[src/rtl/vram_tile_write_scheduler.sv]
`default_nettype none
// ============================================================================
// Module   : vram_tile_write_scheduler
// Brief    : Collects 16 in-order host words of one tile into a staging
//            buffer, then writes the whole tile to tile memory as a single
//            uninterrupted 16-cycle strobe burst.
// Revision : 1.0 - initial release
// ============================================================================
module vram_tile_write_scheduler #(
  parameter int CNT_W = 16
) (
  input  logic             clk,
  input  logic             reset,
  input  logic             in_valid,
  output logic             in_ready,
  input  logic [14:0]      in_addr,
  input  logic [15:0]      in_data,
  input  logic             flush,
  output logic             mem_write_enable,
  output logic [14:0]      mem_write_addr,
  output logic [15:0]      mem_write_data,
  output logic             busy,
  output logic [CNT_W-1:0] tiles_written,
  output logic             seq_error
);

  typedef enum logic [0:0] {
    FILL  = 1'b0,
    BURST = 1'b1
  } state_t;

  localparam logic [3:0] c_last_word = 4'd15;

  state_t      r_state;
  state_t      w_state_next;
  logic [3:0]  r_fill_cnt;
  logic [3:0]  w_fill_cnt_next;
  logic [10:0] r_base;
  logic [10:0] w_base_next;
  logic [3:0]  r_burst_idx;
  logic [3:0]  w_burst_idx_next;
  logic        w_slot_we;
  logic [3:0]  w_slot_idx;
  logic        w_set_err;
  logic        w_tile_done;
  logic        w_accept;

  // Staging buffer; contents are only meaningful below the fill count,
  // so it carries no reset.
  logic [15:0] r_slot [16];

  // Next-state, staging control and all block outputs.
  always_comb begin
    w_state_next     = r_state;
    w_fill_cnt_next  = r_fill_cnt;
    w_base_next      = r_base;
    w_burst_idx_next = r_burst_idx;
    w_slot_we        = 1'b0;
    w_slot_idx       = 4'd0;
    w_set_err        = 1'b0;
    w_tile_done      = 1'b0;
    w_accept         = 1'b0;
    in_ready         = 1'b0;
    mem_write_enable = 1'b0;
    mem_write_addr   = 15'd0;
    mem_write_data   = 16'd0;

    case (r_state)
      FILL: begin
        in_ready = 1'b1;
        w_accept = in_valid;
        if (flush) begin
          // Flush wins over a word presented in the same cycle.
          w_fill_cnt_next = 4'd0;
        end else if (w_accept) begin
          if ((r_fill_cnt != 4'd0) && (in_addr == {r_base, r_fill_cnt})) begin
            w_slot_we  = 1'b1;
            w_slot_idx = r_fill_cnt;
            if (r_fill_cnt == c_last_word) begin
              w_state_next     = BURST;
              w_fill_cnt_next  = 4'd0;
              w_burst_idx_next = 4'd0;
            end else begin
              w_fill_cnt_next = r_fill_cnt + 4'd1;
            end
          end else begin
            // Out-of-order word: abandon the partial tile, then treat the
            // word as a potential start of a new tile.
            if (r_fill_cnt != 4'd0) begin
              w_set_err = 1'b1;
            end
            if (in_addr[3:0] == 4'd0) begin
              w_slot_we       = 1'b1;
              w_slot_idx      = 4'd0;
              w_base_next     = in_addr[14:4];
              w_fill_cnt_next = 4'd1;
            end else begin
              w_set_err       = 1'b1;
              w_fill_cnt_next = 4'd0;
            end
          end
        end
      end

      BURST: begin
        mem_write_enable = 1'b1;
        mem_write_addr   = {r_base, r_burst_idx};
        mem_write_data   = r_slot[r_burst_idx];
        w_burst_idx_next = r_burst_idx + 4'd1;
        if (r_burst_idx == c_last_word) begin
          w_state_next     = FILL;
          w_burst_idx_next = 4'd0;
          w_tile_done      = 1'b1;
        end
      end

      default: begin
        w_state_next = FILL;
      end
    endcase

    busy = (r_state == BURST) || (r_fill_cnt != 4'd0);
  end

  // State register plus counters and the sticky error flag.
  always_ff @(posedge clk) begin
    if (reset) begin
      r_state       <= FILL;
      r_fill_cnt    <= 4'd0;
      r_base        <= 11'd0;
      r_burst_idx   <= 4'd0;
      tiles_written <= '0;
      seq_error     <= 1'b0;
    end else begin
      r_state     <= w_state_next;
      r_fill_cnt  <= w_fill_cnt_next;
      r_base      <= w_base_next;
      r_burst_idx <= w_burst_idx_next;
      if (w_tile_done) begin
        tiles_written <= tiles_written + 1'b1;
      end
      if (w_set_err) begin
        seq_error <= 1'b1;
      end
    end
  end

  // Staging buffer write port.
  always_ff @(posedge clk) begin
    if (w_slot_we) begin
      r_slot[w_slot_idx] <= in_data;
    end
  end

endmodule
`default_nettype wire
[config.mk]
export PLATFORM = ihp-sg13g2
export DESIGN_NAME = vram_tile_write_scheduler
export DESIGN_NICKNAME = d
export VERILOG_FILES = /design/src/rtl/vram_tile_write_scheduler.sv
export SDC_FILE = /design/constraint.sdc
export NUM_CORES = 1
export LEC_CHECK = 0
export BUFFER_PORTS_ARGS = -buffer_cell sg13g2_buf_4
export CORE_MARGIN = 20
export CORE_UTILIZATION = 44
export DETAILED_ROUTE_END_ITERATION = 12
export GPL_TIMING_DRIVEN = 0
export SLEW_MARGIN = 10
export SYNTH_ARGS = -nofsm -noshare
export SYNTH_HDL_FRONTEND = slang
export SYNTH_SLANG_ARGS = --single-unit
[constraint.sdc]
create_clock -name clk -period 2.9 [get_ports clk]
set_clock_uncertainty 0.15 [all_clocks]
set_input_delay 0.58 -clock clk [delete_from_list [all_inputs] [get_ports clk]]
set_output_delay 0.58 -clock clk [all_outputs]
set_load 0.01 [all_outputs]
==> results.json, run 1 <==
{
  "outcome": "finished clean",
  "power_uw": 9359,
  "insertion_delay_ns": 0.31,
  "post-route-min-period_ns": 2.747,
  "tightestPinTransition_ns": 0.4390,
  "worst_ep_required_time_ns": 2.17,
  "synth_largest_area_cell": "dfrbpq_1",
  "cts_tree": "built",
  "cts_setup_buffers": 0,
  "synthTopCellsByArea": "dfrbpq_1, mux2_1, mux4_1",
  "timing.critical_path.to": "mem_write_data[5]",
  "synthDistinctLibCells": 33,
  "worst_path_max_delay_cell": "mux4_1",
  "wire_per_inst_um": 36.12,
  "die_y_um": 283.5,
  "grt_pass1_vias": 9544,
  "leakagePower_uw": 1.857,
  "yosys-top-cells-count": "dfrbpq_1, mux2_1, mux4_1",
  "nWellTaps": 0,
  "finalCritPeriodShare": 0.9473,
  "port_buffers": 69,
  "switching_share": 0.1452,
  "post_route_cells_drive_above_1_share": 0.1357,
  "drv_fanout": 0,
  "instances_no_fill": 1467,
  "crit_path_end_kind": "output pin",
  "maxCapViolCount": 0,
  "yosys_warnings": 1,
  "critPathArrivalTime_ns": 2.02,
  "ys_ff_latch": 297,
  "place_congestion": 0.5317,
  "via_per_inst": 5.918,
  "overflow": 0,
  "setup_viol": 0,
  "grt.total_usage": 0.08655,
  "relSlewSlack": 0.8249,
  "worstReg2RegEnd": "r_slot[10][7]",
  "syn_area_per_cell_um2": 26.49,
  "hold_viol_final": 0,
  "wirelength_mm": 52.99,
  "synth_cells": 985,
  "cp_num_cells": 8,
  "reg2reg_depth": 14,
  "yosysSeqAreaShare": 0.5577,
  "yosysMostFrequentCell": "dfrbpq_1",
  "r2r_start": "r_fill_cnt[3]",
  "drt_iter0_markers": 336,
  "synth_area_mm2": 0.02609,
  "worstPathMaxFanout": 8,
  "nets": 1500,
  "clock_sinks": 297,
  "ir_worst_vdd_uv": 5319,
  "place_ws_ns": -0.1701,
  "max_freq_mhz": 364.0,
  "slowest_delay_ns": 0.27,
  "ctsHoldBuffers": 0,
  "die_x_um": 283.5,
  "drc": 0,
  "grt_antenna_before_repair": 0,
  "start_util": 0.4511,
  "dieArea_mm2": 0.08038,
  "ctsRootBufferMaster": "buf_8",
  "vias": 8681,
  "place_inst": 1416,
  "rows": 63,
  "netSwitchingPower_uw": 1359,
  "crit_buf_inv": 5,
  "numCtsBuffers": 47,
  "ioPinCount": 86,
  "slew_violations": 0,
  "ys.flop_type": "dfrbpq_1",
  "rrSetupSlack_ns": 0.25,
  "antenna_cells": 0,
  "setup_ws_ns": 0.1527,
  "core-area_mm2": 0.05784,
  "dpl.hpwl_mm": 39.68,
  "seq_power_share": 0.601,
  "clkTransAtPathRegs_ns": 0.03,
  "crit_type": "flip-flop to output pin",
  "htree_levels": 3,
  "critPathTopFamily": "buffers and inverters",
  "clockPowerShare": 0.373,
  "rsz0062_at_grt": "no",
  "cts_buffer_depth": 3,
  "min_path_type": "flip-flop to flip-flop",
  "power_frac_comb": 0.026,
  "internal_power_uw": 7998,
  "drt_pre_antenna_iters": 4,
  "grt_pass1_wl_mm": 77.17,
  "p_per_area_mw_per_mm2": 293.7,
  "synth_top_cell_area_share": 0.5577,
  "syn_to_final_growth_pct": 22.14,
  "worstPathCellList": "buf_1 > buf_2 > buf_2 > buf_4 > mux4_1 > mux4_1 > and2_1 > buf_4",
  "cp-start-kind": "flip-flop",
  "drtAntennaViolNets": 0,
  "grt_max_degree": 9
}
## power by group through the flow
stage,Sequential (uW),Combinational [uW],Clock (uW)
6_report,5620,244,3490
5_1_grt,5620,269,3670
4_1_cts,5620,239,3530
3_5_place_dp,5670,238,0
3_3_place_gp,5670,228,0
2_1_floorplan,5660,178,0
## metrics by stage
step	setup TNS (ns)	util	hold slack, ns	area [um2]
after floorplan	0	-	0.1448	28240
after global placement	0	0.5055	0.1472	29240
after detailed placement	-6.319	0.5138	0.1492	29720
after CTS	0	0.5501	0.1561	31820
after global routing	0	0.5509	0.1735	31870
final	0	0.5509	0.1514	31870
## what timing repair did
action                                  in CTS  in global routing
resized for setup                           11                 16
endpoints found under the setup margin      15                 57
endpoints found under the hold margin        0                  0
## worst min-delay path, stage by stage, from the launching register on
cell,delay (ns)
dfrbpq_1,0.18
inv_1,0.03
a21oi_1,0.05
## logic make-up after synthesis
logic type	synth area share
other	0.0002782
AND/OR/NAND/NOR	0.06370
flip-flops	0.5577
multiplexers	0.2956
AO/OA/AOI/OAI	0.01203
buffers and inverters	0.05348
XOR/XNOR	0.01725
## how the worst min path moves through the flow
stage | start | to | cells after the start
2_1_floorplan | seq_error | seq_error | 2
3_3_place_gp | seq_error | seq_error | 2
3_5_place_dp | seq_error | seq_error | 2
4_1_cts | seq_error | seq_error | 2
5_1_grt | r_slot[0][3] | r_slot[0][3] | 1
6_report | seq_error | seq_error | 2
## state kept, by name, summed over array words and instances, names as in the netlist, named ones only
name	cells
r_fill_cnt	4
r_base	11
r_state	1
tiles_written	16
seq_error	1
r_burst_idx	4
r_slot	256
## final cells by class
| cell class | instances | area [um2] |
|---|---|---|
| inverter | 8 | 43.55 |
| timing repair buffer | 135 | 1551 |
| sequential | 297 | 14550 |
| fill | 2878 | 25970 |
| multi-input combinational | 572 | 10140 |
| buffer | 107 | 1352 |
| clock buffer | 50 | 2072 |
| tie | 297 | 2156 |
| clock inverter | 1 | 5.443 |
## layer usage
metal	global-route usage	part of all wire	wire length, um	vias up
Metal1	-	-	-	4540
Metal2	0.2069	0.52	27670	4034
Metal3	0.1454	0.46	24540	107
Metal4	0	0.015	776	0
Metal5	0	0	0	-
## layout by cell type, fill, tap and decap left out
| master | netlist | layout |
|---|---|---|
| nor3_2 | 4 | 4 |
| a221oi_1 | 1 | 1 |
| nand2b_1 | 6 | 6 |
| buf_16 | 5 | 46 |
| buf_8 | 18 | 27 |
| inv_1 | 8 | 9 |
| mux2_1 | 257 | 257 |
| and2_1 | 34 | 34 |
| o21ai_1 | 11 | 11 |
| and3_1 | 1 | 1 |
| buf_2 | 10 | 25 |
| or2_1 | 3 | 3 |
| a22oi_1 | 3 | 3 |
| xor2_1 | 22 | 22 |
| buf_1 | 64 | 109 |
| buf_4 | 10 | 85 |
| or3_1 | 1 | 1 |
| dfrbpq_1 | 297 | 297 |
| a21oi_1 | 17 | 17 |
| tiehi | 1 | 297 |
| xnor2_1 | 9 | 9 |
| mux4_1 | 80 | 80 |
| nor4_2 | 12 | 12 |
| nor4_1 | 8 | 8 |
| nor2b_1 | 6 | 6 |
| nand4_1 | 10 | 10 |
| nand3_1 | 6 | 6 |
| nand2_1 | 44 | 44 |
| and4_1 | 2 | 2 |
| nor3_1 | 3 | 3 |
| nor2_1 | 29 | 29 |
| a21o_1 | 1 | 1 |
| or4_1 | 2 | 2 |
Note: power is estimated with default switching activity, not from simulation.
==> run 2, diff against run 1 <==
--- a/config.mk
+++ b/config.mk
@@ -6,10 +6,12 @@
 export NUM_CORES = 1
 export LEC_CHECK = 0
 export BUFFER_PORTS_ARGS = -buffer_cell sg13g2_buf_4
+export CORE_ASPECT_RATIO = 0.75
 export CORE_MARGIN = 20
-export CORE_UTILIZATION = 44
+export CORE_UTILIZATION = 55
 export DETAILED_ROUTE_END_ITERATION = 12
 export GPL_TIMING_DRIVEN = 0
+export PLACE_DENSITY = 0.76
 export SLEW_MARGIN = 10
 export SYNTH_ARGS = -nofsm -noshare
 export SYNTH_HDL_FRONTEND = slang
==> constraint.sdc (replaced) <==
create_clock -name clk -period 2.9 [get_ports clk]
set_clock_uncertainty 0.15 [all_clocks]
set_input_delay 0.58 -clock clk [delete_from_list [all_inputs] [get_ports clk]]
set_output_delay 0.58 -clock clk [all_outputs]
set_load 0.1 [all_outputs]
==> run 2 against run 1 <==
Effect of this change:
- first-iteration DRC count is 22% higher
- cell area about the same
- utilization increased by 13 points
- highest routed layer is now Metal5
==> results.json, run 2 (same netlist as run 1, synthesis figures left out) <==
{
  "wl_metal3_mm": 25.05,
  "leakagePower_uw": 1.152,
  "dieArea_mm2": 0.06664,
  "drtAntennaViolNets": 0,
  "slowest_delay_ns": 0.32,
  "place_congestion": 0.4703,
  "syn_to_final_growth_pct": 22.14,
  "worst_ep_required_time_ns": 2.17,
  "worstPathMaxFanout": 8,
  "overflow": 0,
  "worstReg2RegEnd": "r_slot[11][7]",
  "wire_per_inst_um": 34.08,
  "finalCritPeriodShare": 0.9544,
  "post_route_cells_drive_above_1_share": 0.1323,
  "largest_reg_flops": 256,
  "grt_antenna_before_repair": 0,
  "post-route-min-period_ns": 2.768,
  "die_x_um": 291.5,
  "grt_pass1_wl_mm": 74.36,
  "antenna_cells": 0,
  "rows": 49,
  "ctsRootBufferMaster": "buf_8",
  "numCtsBuffers": 47,
  "dpl.hpwl_mm": 39.75,
  "regMostFlops": "r_slot",
  "internal_power_uw": 7999,
  "crit_path_end_kind": "output pin",
  "worstPathCellList": "buf_1 > buf_2 > buf_1 > buf_1 > mux4_1 > mux4_1 > and2_1 > buf_4",
  "clockPowerShare": 0.371,
  "cp_common_cell": "buf_1",
  "reg2reg_depth": 14,
  "seq_power_share": 0.601,
  "design_area_mm2": 0.03186,
  "relSlewSlack": 0.8378,
  "fin_util": 0.6853,
  "cp-start-kind": "flip-flop",
  "drc": 0,
  "grt_max_degree": 9,
  "r2r_start": "r_fill_cnt[0]",
  "hold_viol_final": 0,
  "p_per_area_mw_per_mm2": 293.4,
  "hold_depth": 2,
  "htree_levels": 3,
  "nWellTaps": 0,
  "clkTransAtPathRegs_ns": 0.03,
  "grt_pass1_vias": 9637,
  "drt_iter0_markers": 411,
  "netSwitchingPower_uw": 1349,
  "power_frac_comb": 0.028,
  "critPathArrivalTime_ns": 2.04,
  "cts_buffer_depth": 3,
  "core-area_mm2": 0.04650,
  "final_cell_mix": "dfrbpq_1, tiehi, mux2_1",
  "grt.total_usage": 0.09968,
  "top_layer": "Metal5",
  "start_util": 0.5611,
  "dr_wl_metal4_um": 678,
  "nets": 1499,
  "via_per_inst": 5.794,
  "tightestPinTransition_ns": 0.4068,
  "ioPinCount": 86,
  "top_regs": "r_slot: 256 flops, tiles_written: 16 flops, r_base: 11 flops",
  "clock_sinks": 297,
  "maxCapViolCount": 0,
  "ir_worst_vdd_uv": 4991,
  "crit_type": "flip-flop to output pin",
  "vias": 8494,
  "max_freq_mhz": 361.3,
  "cts_tree": "built",
  "timing.critical_path.to": "mem_write_data[5]",
  "rsz0062_at_grt": "no",
  "insertion_delay_ns": 0.31,
  "port_buffers": 69,
  "instances_no_fill": 1466,
  "wirelength_mm": 49.97,
  "rrSetupSlack_ns": 0.20,
  "worst_path_max_delay_cell": "buf_1",
  "place_inst": 1416,
  "placed_area_mm2": 0.02972,
  "die_y_um": 228.6,
  "min_path_type": "flip-flop to flip-flop",
  "ctsHoldBuffers": 0,
  "outcome": "finished clean",
  "cts_setup_buffers": 0,
  "switching_share": 0.1443,
  "setup_viol": 0,
  "slew_violations": 0,
  "fill_cells": 1970,
  "drv_fanout": 0,
  "wl_metal2_mm": 24.02,
  "drt_pre_antenna_iters": 4
}
-- run 2: metrics by stage --
step | setup WS (ns) | hold WS, ns | TNS, ns | total power (uW)
floorplan | 0.6172 | 0.1466 | 0 | 5845
global placement | 0.4074 | 0.1355 | 0 | 5904
detailed placement | -0.2458 | 0.1469 | -3.677 | 5921
CTS | 0.007695 | 0.1542 | 0 | 9362
global route | 0.001795 | 0.1723 | 0 | 9529
finish | 0.1323 | 0.1461 | 0 | 9349
-- run 2: layout make-up --
cell class / count / area (um2) / area share
repair buffers: 135 / 1546 / 0.04851
flip-flops and latches: 297 / 14550 / 0.4566
plain buffers: 106 / 1344 / 0.04219
multi-input cells: 572 / 10150 / 0.3185
clock buffers: 50 / 2072 / 0.06503
tie cells: 297 / 2156 / 0.06765
clock inverters: 1 / 5.443 / 0.0001708
inverters: 8 / 43.55 / 0.001367
-- run 2: power groups by stage --
stage | logic [uW] | registers, uW | clock network [uW]
2_1_floorplan | 180 | 5670 | 0
3_3_place_gp | 237 | 5670 | 0
3_5_place_dp | 253 | 5670 | 0
4_1_cts | 254 | 5620 | 3490
5_1_grt | 289 | 5620 | 3620
6_report | 261 | 5620 | 3470
-- run 2: per-layer routing --
layer,GRT usage,up-vias
Metal3,0.1822,96
Metal4,0.002229,6
Metal5,0.001336,-
Metal2,0.2159,3851
Metal1,-,4541
-- run 2: worst min-delay path by stage --
stage	slack [ns]	endpoint	from
floorplan	0.15	r_base[0]	r_base[0]
global placement	0.14	seq_error	seq_error
detailed placement	0.15	seq_error	seq_error
CTS	0.15	seq_error	seq_error
global route	0.17	r_slot[13][15]	r_slot[13][15]
finish	0.15	seq_error	seq_error
-- run 2: repair_timing --
action / in CTS / in global routing
resized for setup: 12 / 11
setup endpoints to repair: 24 / 50
pin swaps: 0 / 1
-- run 2: critical path: cells and delay by family, from the launching register on --
| family | cells | cell delay, ns |
|---|---|---|
| muxes | 2 | 0.42 |
| DFF | 1 | 0.16 |
| buffers and inverters | 5 | 1.03 |
| and+or+nand+nor | 1 | 0.12 |
==> run 3, diff against run 2 <==
--- a/config.mk
+++ b/config.mk
@@ -6,7 +6,6 @@
 export NUM_CORES = 1
 export LEC_CHECK = 0
 export BUFFER_PORTS_ARGS = -buffer_cell sg13g2_buf_4
-export CORE_ASPECT_RATIO = 0.75
 export CORE_MARGIN = 20
 export CORE_UTILIZATION = 55
 export DETAILED_ROUTE_END_ITERATION = 12
==> run 3 against run 2 <==
Effect of this change:
- combinational power is 2% lower
- fmax shrank 0.87%
- worst hold slack better by 0.014 ns
- first-iteration DRC count grew 15%
- cell area unchanged
- die area down 0.27%
- count of clock-buffer cells in the layout stayed put
- non-clock buffer count grew 1
- cell count hardly changed
- critical path type unchanged
- critical endpoint unchanged
- largest cell class unchanged
- highest routed layer is now Metal4
==> results.json, run 3 (same netlist as run 1, synthesis figures left out) <==
{
  "rows": 56,
  "htree_levels": 3,
  "nets": 1500,
  "wire_per_inst_um": 34.61,
  "place_ws_ns": -0.2225,
  "setup_viol": 0,
  "ctsHoldBuffers": 0,
  "top_regs": "r_slot: 256 flops, tiles_written: 16 flops, r_base: 11 flops",
  "core-area_mm2": 0.04603,
  "dieArea_mm2": 0.06646,
  "post_route_cells_drive_above_1_share": 0.1350,
  "drt_pre_antenna_iters": 4,
  "crit_type": "flip-flop to output pin",
  "final_cell_mix": "dfrbpq_1, tiehi, mux2_1",
  "port_buffers": 69,
  "grt_pass1_vias": 9417,
  "largest_reg_flops": 256,
  "cp-start-kind": "flip-flop",
  "critPathArrivalTime_ns": 2.06,
  "dpl.hpwl_mm": 38.45,
  "worstPathMaxFanout": 8,
  "insertion_delay_ns": 0.31,
  "cts_buffer_depth": 3,
  "drv_fanout": 0,
  "cts_resized": 12,
  "worst_ep_required_time_ns": 2.17,
  "antenna_cells": 0,
  "ir_worst_vdd_uv": 5197,
  "clkTransAtPathRegs_ns": 0.03,
  "grt_pass1_wl_mm": 75.28,
  "grt_max_degree": 9,
  "internal_power_uw": 7999,
  "rsz0062_at_grt": "no",
  "finalCritPeriodShare": 0.9628,
  "place_congestion": 0.5283,
  "cts_tree": "built",
  "die_x_um": 257.8,
  "crit_path_end_kind": "output pin",
  "ctsRootBufferMaster": "buf_8",
  "regMostFlops": "r_slot",
  "clock_sinks": 297,
  "via_per_inst": 5.965,
  "switching_share": 0.1434,
  "outcome": "finished clean",
  "tightestPinTransition_ns": 0.4231,
  "relSlewSlack": 0.8313,
  "vias": 8751,
  "ioPinCount": 86,
  "syn_to_final_growth_pct": 22.14,
  "nWellTaps": 0,
  "grt_antenna_before_repair": 0,
  "setup_ws_ns": 0.1080,
  "cts_setup_buffers": 0,
  "drc": 0,
  "power_uw": 9339,
  "hold_viol_final": 0,
  "seq_power_share": 0.602,
  "maxCapViolCount": 0,
  "start_util": 0.5668,
  "fin_util": 0.6923,
  "leakagePower_uw": 1.125,
  "overflow": 0,
  "drt_iter0_markers": 471,
  "grt.total_usage": 0.1015,
  "die_y_um": 257.8,
  "slew_violations": 0,
  "p_per_area_mw_per_mm2": 293.1,
  "post-route-min-period_ns": 2.792,
  "power_frac_comb": 0.027,
  "max_freq_mhz": 358.2,
  "wirelength_mm": 50.78,
  "netSwitchingPower_uw": 1339,
  "min_path_type": "flip-flop to flip-flop",
  "drtAntennaViolNets": 0,
  "clockPowerShare": 0.371,
  "numCtsBuffers": 47
}
## run 3: cell count changes in the layout (fill, tap and decap cells not counted)
cell and change:
nor4_2 -1, buf_4 -1, buf_1 -4, nor4_1 +1, buf_2 +6
## run 3: cell type report
class | instances | area [um2]
Multi-Input combinational cell | 572 | 10140
Clock buffer | 50 | 2072
Buffer | 107 | 1352
Timing Repair Buffer | 135 | 1550
Tie cell | 297 | 2156
Fill cell | 1916 | 14160
Sequential cell | 297 | 14550
Inverter | 8 | 43.55
Clock inverter | 1 | 5.443
## run 3: path summary, 6_finish.rpt
path / cells after the start / startpoint / slack, ns / to
setup / recovery: 8 / flip-flop / 0.11 / mem_write_data[5]
hold / removal: 2 / seq_error / 0.16 / seq_error
setup reg to reg: 14 / r_fill_cnt[3] / 0.24 / r_slot[5][10]
hold reg to reg: 2 / seq_error / 0.16 / seq_error
## run 3: routing by layer
layer   global-route usage  vias up  routed length, um
Metal4            0.001182        0                859
Metal2              0.2518     4081              27440
Metal5                   0        -                  0
Metal3              0.1623      119              22480
Metal1                   -     4551                  -
## run 3: worst max-delay path, cell delays in order (launching register included)
cell and delay [ns]:
dfrbpq_1 0.17, buf_1 0.18, buf_2 0.24, buf_2 0.22, buf_4 0.24, mux4_1 0.26
mux4_1 0.18, and2_1 0.11, buf_4 0.15
## run 3: metrics by stage
step	cell area (um2)	hold slack, ns	TNS (ns)	std cells
finish	31860	0.1602	0	1467
floorplan	28240	0.1466	0	1281
detailed placement	29720	0.1535	-7.011	1416
global placement	29240	0.1434	0	1350
CTS	31820	0.1611	0	1467
global route	31860	0.1714	0	1467
## run 3: power by group through the flow
stage	clock, uW	combinational (uW)	sequential, uW
after floorplan	0	180	5670
after global placement	0	234	5670
after detailed placement	0	245	5670
after CTS	3480	247	5620
after global routing	3610	279	5620
final	3460	255	5620
